## src/rtl/ps2_keypad_if.sv

```systemverilog
// PS/2 keypad bundle: raw pin inputs plus decoded key/code/error outputs.
// The slave side is the decoder; the master side drives the pins.
interface ps2_keypad_if #(
  parameter int NUM_KEYS = 5
);
  logic                ps2_clk;
  logic                ps2_data;
  logic [NUM_KEYS-1:0] key_held;
  logic [NUM_KEYS-1:0] key_press;
  logic [NUM_KEYS-1:0] key_release;
  logic                code_valid;
  logic [7:0]          code_data;
  logic                code_ext;
  logic                code_break;
  logic                frame_err;
  logic [7:0]          err_count;

  modport master (
    output ps2_clk, ps2_data,
    input  key_held, key_press, key_release,
    input  code_valid, code_data, code_ext, code_break,
    input  frame_err, err_count
  );

  modport slave (
    input  ps2_clk, ps2_data,
    output key_held, key_press, key_release,
    output code_valid, code_data, code_ext, code_break,
    output frame_err, err_count
  );
endinterface

```

## src/rtl/ps2_keypad.sv

```systemverilog
// PS/2 receiver with frame checking, stall watchdog, E0/F0 prefix
// decode and a parametrised scan-code to key table.
module ps2_keypad #(
  parameter int                    NUM_KEYS    = 5,
  parameter logic [9*NUM_KEYS-1:0] KEY_TABLE   = {9'h05A, 9'h023, 9'h01C,
                                                  9'h01B, 9'h01D},
  parameter int                    CLK_HZ      = 100_000_000,
  parameter int                    TIMEOUT_US  = 2000,
  parameter int                    SYNC_STAGES = 2
) (
  input  logic          clk,
  input  logic          rst,
  ps2_keypad_if.slave   kp
);

  localparam int TO_CYC = CLK_HZ / 1_000_000 * TIMEOUT_US;
  localparam int WW     = $clog2(TO_CYC + 1);
  localparam logic [WW-1:0] TO_LAST = WW'(TO_CYC - 1);

  typedef enum logic [1:0] {
    IDLE, DATA, PARITY, STOP
  } state_t;

  state_t                   state_q;
  logic [SYNC_STAGES-1:0]   cs_q, ds_q;
  logic                     cprev_q;
  logic [7:0]               shift_q;
  logic [2:0]               bit_q;
  logic                     par_ok_q;
  logic                     ext_q, brk_q;
  logic [WW-1:0]            wdog_q;
  logic [NUM_KEYS-1:0]      held_q, press_q, rel_q;
  logic                     cv_q, cext_q, cbrk_q, err_q;
  logic [7:0]               cdata_q, ecnt_q;

  logic                     clk_s, dat_s, fe_d;
  logic                     timeout_d, frame_ok_d, frame_bad_d;
  logic [NUM_KEYS-1:0]      match_d;

  assign clk_s = cs_q[SYNC_STAGES-1];
  assign dat_s = ds_q[SYNC_STAGES-1];
  assign fe_d  = cprev_q & ~clk_s;

  always_comb begin
    timeout_d   = 1'b0;
    frame_ok_d  = 1'b0;
    frame_bad_d = 1'b0;
    match_d     = '0;
    // A falling edge in the expiry cycle still counts as progress.
    if (!fe_d && state_q != IDLE && wdog_q == TO_LAST)
      timeout_d = 1'b1;
    if (fe_d && state_q == STOP) begin
      if (par_ok_q && dat_s) frame_ok_d  = 1'b1;
      else                   frame_bad_d = 1'b1;
    end
    for (int i = 0; i < NUM_KEYS; i++)
      match_d[i] = (KEY_TABLE[9*i +: 9] == {ext_q, shift_q});
  end

  always_ff @(posedge clk) begin
    if (!rst) begin
      state_q  <= IDLE;
      cs_q     <= '1;
      ds_q     <= '1;
      cprev_q  <= 1'b1;
      shift_q  <= '0;
      bit_q    <= '0;
      par_ok_q <= 1'b0;
      ext_q    <= 1'b0;
      brk_q    <= 1'b0;
      wdog_q   <= '0;
      held_q   <= '0;
      press_q  <= '0;
      rel_q    <= '0;
      cv_q     <= 1'b0;
      cext_q   <= 1'b0;
      cbrk_q   <= 1'b0;
      err_q    <= 1'b0;
      cdata_q  <= '0;
      ecnt_q   <= '0;
    end else begin
      cs_q    <= {cs_q[SYNC_STAGES-2:0], kp.ps2_clk};
      ds_q    <= {ds_q[SYNC_STAGES-2:0], kp.ps2_data};
      cprev_q <= clk_s;
      press_q <= '0;
      rel_q   <= '0;
      cv_q    <= 1'b0;
      err_q   <= 1'b0;

      if (state_q == IDLE || fe_d || timeout_d)
        wdog_q <= '0;
      else
        wdog_q <= wdog_q + 1'b1;

      if (timeout_d) begin
        state_q <= IDLE;
      end else if (fe_d) begin
        unique case (state_q)
          IDLE: if (!dat_s) begin
            state_q <= DATA;
            bit_q   <= '0;
          end
          DATA: begin
            shift_q <= {dat_s, shift_q[7:1]};
            bit_q   <= bit_q + 1'b1;
            if (bit_q == 3'd7) state_q <= PARITY;
          end
          PARITY: begin
            par_ok_q <= ^{shift_q, dat_s};
            state_q  <= STOP;
          end
          STOP: state_q <= IDLE;
        endcase
      end

      if (timeout_d || frame_bad_d) begin
        err_q <= 1'b1;
        ext_q <= 1'b0;
        brk_q <= 1'b0;
        if (ecnt_q != 8'hFF) ecnt_q <= ecnt_q + 1'b1;
      end

      if (frame_ok_d) begin
        if (shift_q == 8'hF0) begin
          brk_q <= 1'b1;
        end else if (shift_q == 8'hE0) begin
          ext_q <= 1'b1;
        end else begin
          cv_q    <= 1'b1;
          cdata_q <= shift_q;
          cext_q  <= ext_q;
          cbrk_q  <= brk_q;
          ext_q   <= 1'b0;
          brk_q   <= 1'b0;
          for (int i = 0; i < NUM_KEYS; i++) begin
            if (match_d[i]) begin
              if (!brk_q && !held_q[i]) begin
                held_q[i]  <= 1'b1;
                press_q[i] <= 1'b1;
              end else if (brk_q && held_q[i]) begin
                held_q[i] <= 1'b0;
                rel_q[i]  <= 1'b1;
              end
            end
          end
        end
      end
    end
  end

  assign kp.key_held    = held_q;
  assign kp.key_press   = press_q;
  assign kp.key_release = rel_q;
  assign kp.code_valid  = cv_q;
  assign kp.code_data   = cdata_q;
  assign kp.code_ext    = cext_q;
  assign kp.code_break  = cbrk_q;
  assign kp.frame_err   = err_q;
  assign kp.err_count   = ecnt_q;

endmodule

```

## src/flat_wrapper.sv

```systemverilog
// flat-port wrapper written by rule: the top's interface ports become plain ports
module ps2_keypad_flat 
#(
  parameter int                    NUM_KEYS    = 5,
  parameter logic [9*NUM_KEYS-1:0] KEY_TABLE   = {9'h05A, 9'h023, 9'h01C,
                                                  9'h01B, 9'h01D},
  parameter int                    CLK_HZ      = 100_000_000,
  parameter int                    TIMEOUT_US  = 2000,
  parameter int                    SYNC_STAGES = 2
)
  (clk, rst, kp_ps2_clk, kp_ps2_data, kp_key_held, kp_key_press, kp_key_release, kp_code_valid, kp_code_data, kp_code_ext, kp_code_break, kp_frame_err, kp_err_count);
  ps2_keypad_if #(.NUM_KEYS(NUM_KEYS)) kp_i ();
  input  logic clk;
  input  logic rst;
  input wire logic [$bits(kp_i.ps2_clk)-1:0] kp_ps2_clk;
  input wire logic [$bits(kp_i.ps2_data)-1:0] kp_ps2_data;
  output wire logic [$bits(kp_i.key_held)-1:0] kp_key_held;
  output wire logic [$bits(kp_i.key_press)-1:0] kp_key_press;
  output wire logic [$bits(kp_i.key_release)-1:0] kp_key_release;
  output wire logic [$bits(kp_i.code_valid)-1:0] kp_code_valid;
  output wire logic [$bits(kp_i.code_data)-1:0] kp_code_data;
  output wire logic [$bits(kp_i.code_ext)-1:0] kp_code_ext;
  output wire logic [$bits(kp_i.code_break)-1:0] kp_code_break;
  output wire logic [$bits(kp_i.frame_err)-1:0] kp_frame_err;
  output wire logic [$bits(kp_i.err_count)-1:0] kp_err_count;
  assign kp_i.ps2_clk = kp_ps2_clk;
  assign kp_i.ps2_data = kp_ps2_data;
  assign kp_key_held = kp_i.key_held;
  assign kp_key_press = kp_i.key_press;
  assign kp_key_release = kp_i.key_release;
  assign kp_code_valid = kp_i.code_valid;
  assign kp_code_data = kp_i.code_data;
  assign kp_code_ext = kp_i.code_ext;
  assign kp_code_break = kp_i.code_break;
  assign kp_frame_err = kp_i.frame_err;
  assign kp_err_count = kp_i.err_count;
  ps2_keypad #(.NUM_KEYS(NUM_KEYS), .KEY_TABLE(KEY_TABLE), .CLK_HZ(CLK_HZ), .TIMEOUT_US(TIMEOUT_US), .SYNC_STAGES(SYNC_STAGES)) u_core (.clk(clk), .rst(rst), .kp(kp_i));
endmodule
```

## config.mk

```make
export PLATFORM = ihp-sg13g2
export DESIGN_NAME = ps2_keypad_flat
export DESIGN_NICKNAME = d
export VERILOG_FILES = /design/src/rtl/ps2_keypad_if.sv /design/src/rtl/ps2_keypad.sv /design/src/flat_wrapper.sv
export SDC_FILE = /design/constraint.sdc
export NUM_CORES = 1
export LEC_CHECK = 0
export ABC_AREA = 1
export CAP_MARGIN = 20
export CORE_UTILIZATION = 30
export CTS_BUF_LIST = sg13g2_buf_4 sg13g2_buf_8 sg13g2_buf_16
export CTS_CLUSTER_SIZE = 8
export DETAILED_ROUTE_END_ITERATION = 10
export DONT_BUFFER_PORTS = 1
export MAX_ROUTING_LAYER = Metal4
export SYNTH_ARGS = -nofsm -noshare
export SYNTH_HDL_FRONTEND = slang
export SYNTH_SLANG_ARGS = --single-unit
```

## constraint.sdc

```tcl
create_clock -name clk -period 4 [get_ports clk]
set_input_delay 1 -clock clk [delete_from_list [all_inputs] [get_ports clk]]
set_output_delay 1 -clock clk [all_outputs]
set_load 0.02 [all_outputs]
```

==> impl_summary.txt, run 1 <==
----------------------------------------------------
[Status]
  Status ... complete, but fails checks
  Violations in the final reports ... max-fanout violations

[Finish]
  Number of antenna cells inserted ... 0
  Final layout net count ... 451
  Fraction of layout instances using a drive strength above 1 ... 0.0532
  Cell area after layout ... 0.00727 mm2
  Area growth syn-to-layout ... 21.7%
  Fill count ... around 1200

[Clock network]
  CTS Hold Buffers Added ... 0
  Setup Buffers After CTS ... 0
  Clock-pin slew of the registers on the worst-case setup and hold paths ... 30 ps
  Root Buffer ... buf_8
  H-tree depth ... 4
  TritonCTS Buffers ... 17
  Total of cells resized after clock tree synthesis ... 0
  TritonCTS clock tree ... done
  Worst skew pair latency ... about 300 ps
  Total clock sinks ... between 70 and 80
  Buffer depth of the longest clock path ... 2

[Timing]
  Time the worst path needs with I/O delays and setup ... 1710 ps
  Final Slew Violations ... 0
  Fraction of the cycle the final worst path needs ... 0.428
  Unrepaired setup endpoints after global routing ... no
  Slew at the pin with the worst max-slew slack ... 264 ps
  Final-report setup violation count ... 0
  Max-fanout violation count ... 1
  Number of hold-slack violations in the final timing report ... 0
  Sum of negative setup slack ... 0 ps
  Max Clk Rate ... roughly 600 MHz
  Worst rel slew slack ... 0.895
  Worst clock skew on the final layout ... 20.5 ps

[Yosys]
  Portion of synthesized cell area occupied by the leading cell type ... 0.607
  Mapped Avg Cell Area ... roughly 17 um2
  Largest cells by area after synthesis ... dfrbpq_1 (61%), nor2_1 (5.2%), nor3_1 (5.2%), inv_1 (4.8%), nand2_1 (4.4%)
  Most used flip-flop cell after synthesis ... dfrbpq_1
  Yosys warns ... 1
  Post-synthesis xor/xnor area fraction ... 0.0219
  Distinct cell type count after synthesis ... 24
  Multiplexer fraction of the synthesized cell area ... 0
  Cell with the most instances after synthesis ... dfrbpq_1
  Basic-gate share of the synthesized area counting and, or, nand and nor cells ... 0.235
  Sequential share of the synthesized area ... 0.607
  Main combinational cell family by area after synthesis ... simple AND/OR/NAND/NOR gates
  Flip-flop and latch count after synthesis ... 74
  Library cell with the largest summed area after synthesis ... dfrbpq_1
  Number of instances in the synthesized netlist ... 357
  Area fraction in compound gates after synthesis ... 0.0781
  Top post-synthesis cells by count ... dfrbpq_1 (74), inv_1 (53), nor2_1 (43)
  Syn Std Cell Area ... 0.00597 mm2

[Global route]
  Antenna violations before repair ... 0
  Leftover overflow at the end of global routing ... 0
  GR Util All Layers ... 0.0581
  Wire length of the first global-routing pass ... 14800 um
  Busiest layer in global routing ... Metal2
  Metal2 global-route usage ... 0.107
  Metal3 Usage GRT ... 0.0654
  Largest net degree at the start of global routing ... 25
  Number of global-route vias before repair ... approximately 2400
  Global-route Metal4 utilization ... 0

[Pwr]
  Psw ... about 0.00027 W
  Post-layout power ... 0.00189 W
  Net Sw Frac ... 0.144
  Peak supply drop ... approximately 0.004 V
  Total power density per cell area ... roughly 260 mW/mm2
  Power share of the sequential group ... 0.535
  Leakage power figure ... 778 nW
  Internal portion of total power ... ~0.0016 W
  Clock share of power ... 0.448
  Share of power burned in combinational logic ... 0.017

[Detailed routing]
  Via Count ... 2426
  Via density per instance ... approximately 5.4
  Routed WL ... 9010 um
  Average wire length per cell after detail routing ... 20.0 um
  Antenna violation net count after detailed routing ... 0
  Count of routing violations after the opening detailed-route iteration ... approximately 110
  Pre-antenna DRT Iters ... 4
  Final routed DRC violation total ... 0

[Job]
  Max Cap Viol ... 0

[Worst setup path]
  CP arrival ... around 1900 ps
  Delay of the slowest cell on the worst path ... roughly 230 ps
  Crit path capture type ... flip-flop
  Reg-to-Reg Start ... u_core.wdog_q[0]$_SDFF_PP0_
  Slowest cell on crit path ... nand4_1
  CP Data Required Time ... about 4200 ps
  CP max FO ... 5
  Cell with the most instances on the worst path ... nor3_2
  Worst setup path class ... reg -> reg
  Capture instance of the worst register-to-register path ... u_core.wdog_q[17]$_SDFF_PP0_
  CP Buf/Inv Count ... 0
  Cell family with most CP delay ... simple AND/OR/NAND/NOR gates
  Count of cells along the worst register-to-register path ... 9
  Critical Path Source Type ... flip-flop
  Worst reg-to-reg setup slack ... 2290 ps
  Critical Path, Cell by Cell ... nand2_2, nor3_2, nand4_1, nor3_2, nand4_1, nor3_2, nand3_1, nand2b_2, nor2b_2

[Worst hold path]
  Worst Hold Endpoint ... u_core.cs_q[1]$_SDFF_PN1_
  Path type of the worst min-delay path ... reg -> reg
  Worst hold path stage count ... 1
  Worst hold start ... u_core.cs_q[0]$_SDFF_PN1_

[Floorplanning]
  Number of core rows ... 36
  Height of the die ... about 180 um
  Effective utilization at floorplan ... 0.312
  I/O pin cnt ... 39
  CORE AREA ... about 0.019 mm2
  Chip Width ... between 150 and 200 um
  Tapcell Cnt ... 0
  Die Area ... just over 0.03 mm2

[Placement]
  DP Area ... between 0.006 and 0.007 mm2
  Routability congestion estimate ... between 0.5 and 0.6
  Buffers on Ports ... 0
  Half-perimeter wire length of the detailed placement result ... 6890 um

----------------------------------------------------
## sequential cells by signal (all words and copies together) (netlist names)
signal and count:
u_core.bit_q 3, u_core.brk_q 1, u_core.cprev_q 1, u_core.cs_q 2, u_core.ds_q 2, u_core.ext_q 1, u_core.kp.code_break 1, u_core.kp.code_data 8
u_core.kp.code_ext 1, u_core.kp.code_valid 1, u_core.kp.err_count 8, u_core.kp.frame_err 1, u_core.kp.key_held 5, u_core.kp.key_press 5, u_core.kp.key_release 5, u_core.par_ok_q 1
u_core.shift_q 8, u_core.state_q 2, u_core.wdog_q 18
## layout by cell type, fill, tap and decap left out, types with 7 or more instances in the layout
cell      instances
nor2b_1          10
inv_1            59
nor3_1           34
a21oi_1          24
tiehi            74
nand2_1          36
dfrbpq_1         74
xnor2_1           9
nand3_1           7
nor2_1           43
buf_16           16
nor4_1            8
o21ai_1          25
## cell families (layout without fill, tap and decap cells)
logic type | count (synthesis) | in the layout
buffers and inverters | 60 | 81
DFF | 74 | 74
AOI/OAI and AO/OA | 51 | 51
and+or+nand+nor | 162 | 162
xor gates and xnor gates | 9 | 9
other | 1 | 74
## per-stage QoR
step / hold WS (ps) / setup WS (ps) / util / std cells
3_3_place_gp: 259 / 2190 / 0.339 / 428
2_1_floorplan: 253 / 2240 / - / 430
6_report: 262 / 2290 / 0.380 / 451
3_5_place_dp: 260 / 2130 / 0.339 / 428
4_1_cts: 266 / 2310 / 0.380 / 451
5_1_grt: 266 / 2070 / 0.380 / 451
## area by class of cell
type | count | area, um2 | area share
inverters | 53 | 288 | 0.0397
clock inverters | 6 | 32.7 | 0.00449
repair buffers | 5 | 36.3 | 0.00499
multi-input cells | 222 | 2000 | 0.275
clock buffers | 17 | 749 | 0.103
tie cells | 74 | 537 | 0.0739
flip-flops and latches | 74 | 3630 | 0.499
## power by group through the flow
stage	logic (W)	clock network (W)	registers (W)
after detailed placement	0.0000315	0	0.00102
after CTS	0.0000317	0.000866	0.00101
after floorplan	0.0000285	0	0.00102
after global placement	0.0000310	0	0.00102
final	0.0000326	0.000847	0.00101
after global routing	0.0000379	0.000902	0.00101
## metal layers
layer | wire length [um] | share of wire
Metal2 | 5050 | 0.56
Metal3 | 3840 | 0.43
Metal4 | 116 | 0.013
Metal5 | 0 | 0
## worst register-to-register path, delay by kind of cell (launching register included)
kind	cells	stage delay, ps
and+or+nand+nor	9	1370
DFF	1	200
## how the worst max path moves through the flow
| stage | end | slack (ps) | depth (start not counted) | startpoint |
|---|---|---|---|---|
| 2_1_floorplan | u_core.wdog_q[10]$_SDFF_PP0_ | 2240 | 6 | rst |
| 3_3_place_gp | u_core.wdog_q[14]$_SDFF_PP0_ | 2190 | 5 | rst |
| 3_5_place_dp | u_core.wdog_q[14]$_SDFF_PP0_ | 2130 | 5 | rst |
| 4_1_cts | u_core.wdog_q[17]$_SDFF_PP0_ | 2310 | 9 | u_core.wdog_q[0]$_SDFF_PP0_ |
| 5_1_grt | u_core.wdog_q[17]$_SDFF_PP0_ | 2070 | 9 | u_core.wdog_q[0]$_SDFF_PP0_ |
| 6_report | u_core.wdog_q[17]$_SDFF_PP0_ | 2290 | 9 | u_core.wdog_q[0]$_SDFF_PP0_ |
(Power assumes the default switching activity.)
==> run 2: changes to the inputs <==
==> constraint.sdc (replaced) <==
create_clock -name clk -period 1.6 [get_ports clk]
set_input_delay 0.4 -clock clk [delete_from_list [all_inputs] [get_ports clk]]
set_output_delay 0.4 -clock clk [all_outputs]
set_load 0.02 [all_outputs]
==> run 2 against run 1 <==
Net effect: the flow still finishes with violations (max-fanout violations); sequential share of layout area down 0.84 points; largest power group unchanged; fmax up 8.4%; critical path depth unchanged; clock skew down 3.3 ps; first-iteration DRC count down 7.4%; global-route usage up 0.12 points; cell area up 1.8%; die area unchanged; hold slack worse by 77 ps; largest cell class unchanged; via count up 1.7%; clock-buffer cell count unchanged; power rose to 2.5 times the previous value; critical endpoint unchanged.
==> impl_summary.txt, run 2 (synthesized netlist as in run 1, its figures left out) <==
----------------------------------------------------
[Finish]
  Number of antenna cells inserted ... 0 (unchanged)
  Top library cells by usage in the layout, fill and taps aside ... tiehi (74), dfrbpq_1 (73), inv_1 (59) (was dfrbpq_1 (74), tiehi (74), inv_1 (59))
  Fraction of layout instances using a drive strength above 1 ... 0.0622 (was 0.0532)
  Cell area after layout ... 0.00740 mm2 (was 0.00727 mm2)
  Multi-input combinational cell area ... 0.00201 mm2 (was 0.00200 mm2)
  Area growth syn-to-layout ... 23.9% (was 21.7%)
  Register with the highest flop count ... u_core.wdog_q (unchanged)
  Most common library cell in the layout ignoring fill and taps ... tiehi
  Fill count ... 1182 (was 1179)
  Max FFs per register ... 18 (unchanged)
  Sequential standard cell area ... 0.00363 mm2 (about the same)
  Final layout net count ... 466 (was 451)

[Pwr]
  Share of power burned in combinational logic ... 0.018 (was 0.017)
  Clock share of power ... 0.448 (about the same)
  Leakage power figure ... 769 nW (was 778 nW)
  Psw ... 0.000692 W (was 0.000273 W)
  Power share of the sequential group ... 0.534 (was 0.535)
  Peak supply drop ... 0.00575 V (was 0.00393 V)
  Internal portion of total power ... 0.00405 W (was 0.00162 W)
  Total power density per cell area ... 640 mW/mm2 (was 260 mW/mm2)
  Net Sw Frac ... 0.146 (was 0.144)

[Clock network]
  Total clock sinks ... 74 (unchanged)
  TritonCTS clock tree ... done (unchanged)
  Clock-pin slew of the registers on the worst-case setup and hold paths ... 30 ps (about the same)
  TritonCTS Buffers ... 17 (unchanged)
  Buffer depth of the longest clock path ... 2 (unchanged)
  Root Buffer ... buf_8 (unchanged)
  Worst skew pair latency ... 300 ps (about the same)
  H-tree depth ... 4 (unchanged)

[Timing]
  Time the worst path needs with I/O delays and setup ... 1580 ps (was 1710 ps)
  Slew at the pin with the worst max-slew slack ... 216 ps (was 264 ps)
  Fraction of the cycle the final worst path needs ... 0.987 (was 0.428)
  Fin worst setup slack ... 20.2 ps (was 2290 ps)
  Final hold slack ... 186 ps (was 262 ps)
  Max Clk Rate ... 633 MHz (was 584 MHz)
  Worst rel slew slack ... 0.914 (was 0.895)
  Number of hold-slack violations in the final timing report ... 0 (unchanged)
  Final-report setup violation count ... 0 (unchanged)
  Unrepaired setup endpoints after global routing ... yes (was no)
  Max-fanout violation count ... 1 (unchanged)
  Final Slew Violations ... 0 (unchanged)
  Worst clock skew on the final layout ... 17.2 ps (was 20.5 ps)

[Floorplanning]
  Number of core rows ... 36 (unchanged)
  CORE AREA ... 0.0191 mm2 (unchanged)
  Tapcell Cnt ... 0 (unchanged)
  Height of the die ... 176 um (unchanged)
  I/O pin cnt ... 39 (unchanged)
  Chip Width ... 176 um (unchanged)
  Die Area ... 0.0310 mm2 (unchanged)
  Effective utilization at floorplan ... 0.312 (unchanged)

[Worst setup path]
  Critical Path Source Type ... flip-flop (unchanged)
  Worst Setup SP ... u_core.wdog_q[0]$_SDFF_PP0_ (unchanged)
  CP max FO ... 4 (was 5)
  Worst setup path class ... reg -> reg (unchanged)
  Reg-to-Reg Start ... u_core.wdog_q[0]$_SDFF_PP0_ (unchanged)
  CP arrival ... 1740 ps (was 1870 ps)
  Crit path capture type ... flip-flop (unchanged)
  Count of cells along the worst register-to-register path ... 9 (unchanged)
  CP Data Required Time ... 1760 ps (was 4160 ps)

[Global route]
  Metal2 global-route usage ... 0.113 (was 0.107)
  Busiest layer in global routing ... Metal2 (unchanged)
  Leftover overflow at the end of global routing ... 0 (unchanged)
  Antenna violations before repair ... 0 (unchanged)
  Wire length of the first global-routing pass ... 15000 um (was 14800 um)
  Global-route Metal4 utilization ... 0 (unchanged)
  GR Util All Layers ... 0.0593 (was 0.0581)
  Number of global-route vias before repair ... 2459 (was 2435)
  Metal3 Usage GRT ... 0.0633 (was 0.0654)
  Largest net degree at the start of global routing ... 25 (unchanged)

[Detailed routing]
  Final routed DRC violation total ... 0 (unchanged)
  Via Count ... 2467 (was 2426)
  Count of routing violations after the opening detailed-route iteration ... 100 (was 108)
  Average wire length per cell after detail routing ... 20.3 um (was 20.0 um)
  Routed WL ... 9450 um (was 9010 um)
  Pre-antenna DRT Iters ... 4 (unchanged)
  Via density per instance ... 5.29 (was 5.38)
  Antenna violation net count after detailed routing ... 0 (unchanged)

[Worst hold path]
  Path type of the worst min-delay path ... in -> reg (was reg -> reg)
  Worst hold start ... rst (was u_core.cs_q[0]$_SDFF_PN1_)
  Worst hold path stage count ... 1 (unchanged)

[Status]
  Status ... complete, but fails checks (unchanged)
  Violations in the final reports ... max-fanout violations (unchanged)

[Placement]
  Routability congestion estimate ... 0.533 (was 0.536)
  DP Area ... 0.00650 mm2 (was 0.00649 mm2)
  Half-perimeter wire length of the detailed placement result ... 6980 um (was 6890 um)
  Post-placement setup slack ... 37.9 ps (was 2130 ps)
  Buffers on Ports ... 0 (unchanged)

[Job]
  Max Cap Viol ... 0 (unchanged)

----------------------------------------------------
==> run 2: changes by cell type in the layout (fill, tap and decap cells not counted) <==
cell	change
buf_2	+2
nand2_2	+1
nor4_2	+1
buf_1	+13
nand2_1	-1
dfrbpq_2	+1
dfrbpq_1	-1
nor4_1	-1
==> run 2: layout make-up <==
class	count	area share
flip-flops and latches	74	0.490
repair buffers	20	0.0201
multi-input cells	222	0.272
clock buffers	17	0.101
clock inverters	6	0.00442
tie cells	74	0.0726
inverters	53	0.0390
==> run 2: through the flow <==
stage / setup TNS, ps / total power (W) / cells / util
6_report: 0 / 0.00474 / 466 / 0.387
2_1_floorplan: 0 / 0.00262 / 430 / -
4_1_cts: 0 / 0.00477 / 453 / 0.381
3_5_place_dp: 0 / 0.00263 / 430 / 0.340
5_1_grt: -241 / 0.00487 / 466 / 0.387
3_3_place_gp: 0 / 0.00263 / 430 / 0.340
==> run 2: layer usage <==
metal,up-vias,wire length [um]
Metal5,-,0
Metal4,0,62
Metal3,16,3840
Metal2,1083,5560
Metal1,1368,-
==> run 2: final timing paths <==
check / to / slack (ps)
setup / recovery: u_core.wdog_q[17]$_SDFF_PP0_ / 20
hold / removal: u_core.ds_q[1]$_SDFF_PN1_ / 190
setup reg to reg: u_core.wdog_q[17]$_SDFF_PP0_ / 20
hold reg to reg: u_core.ds_q[1]$_SDFF_PN1_ / 250
==> run 2: power by group through the flow <==
| stage | registers (W) | clock network, W | logic (W) |
|---|---|---|---|
| after floorplan | 0.00255 | 0 | 0.0000712 |
| after global placement | 0.00255 | 0 | 0.0000788 |
| after detailed placement | 0.00255 | 0 | 0.0000800 |
| after CTS | 0.00253 | 0.00217 | 0.0000805 |
| after global routing | 0.00253 | 0.00224 | 0.0000972 |
| final | 0.00253 | 0.00212 | 0.0000853 |
==> run 2: critical path, stage by stage (launching register included) <==
cell	delay, ps
dfrbpq_2	190
nand2_2	70
nor3_2	110
nand4_1	230
nor3_2	180
nand4_1	220
nor3_2	170
nand3_1	150
nand2b_2	40
nor2b_2	90
==> run 2: repair_timing <==
item / in CTS / in global routing
gates resized for setup: 0 / 3
hold buffers: 0 / 0
setup buffers: 0 / 14
endpoints found under the setup margin: 0 / 7
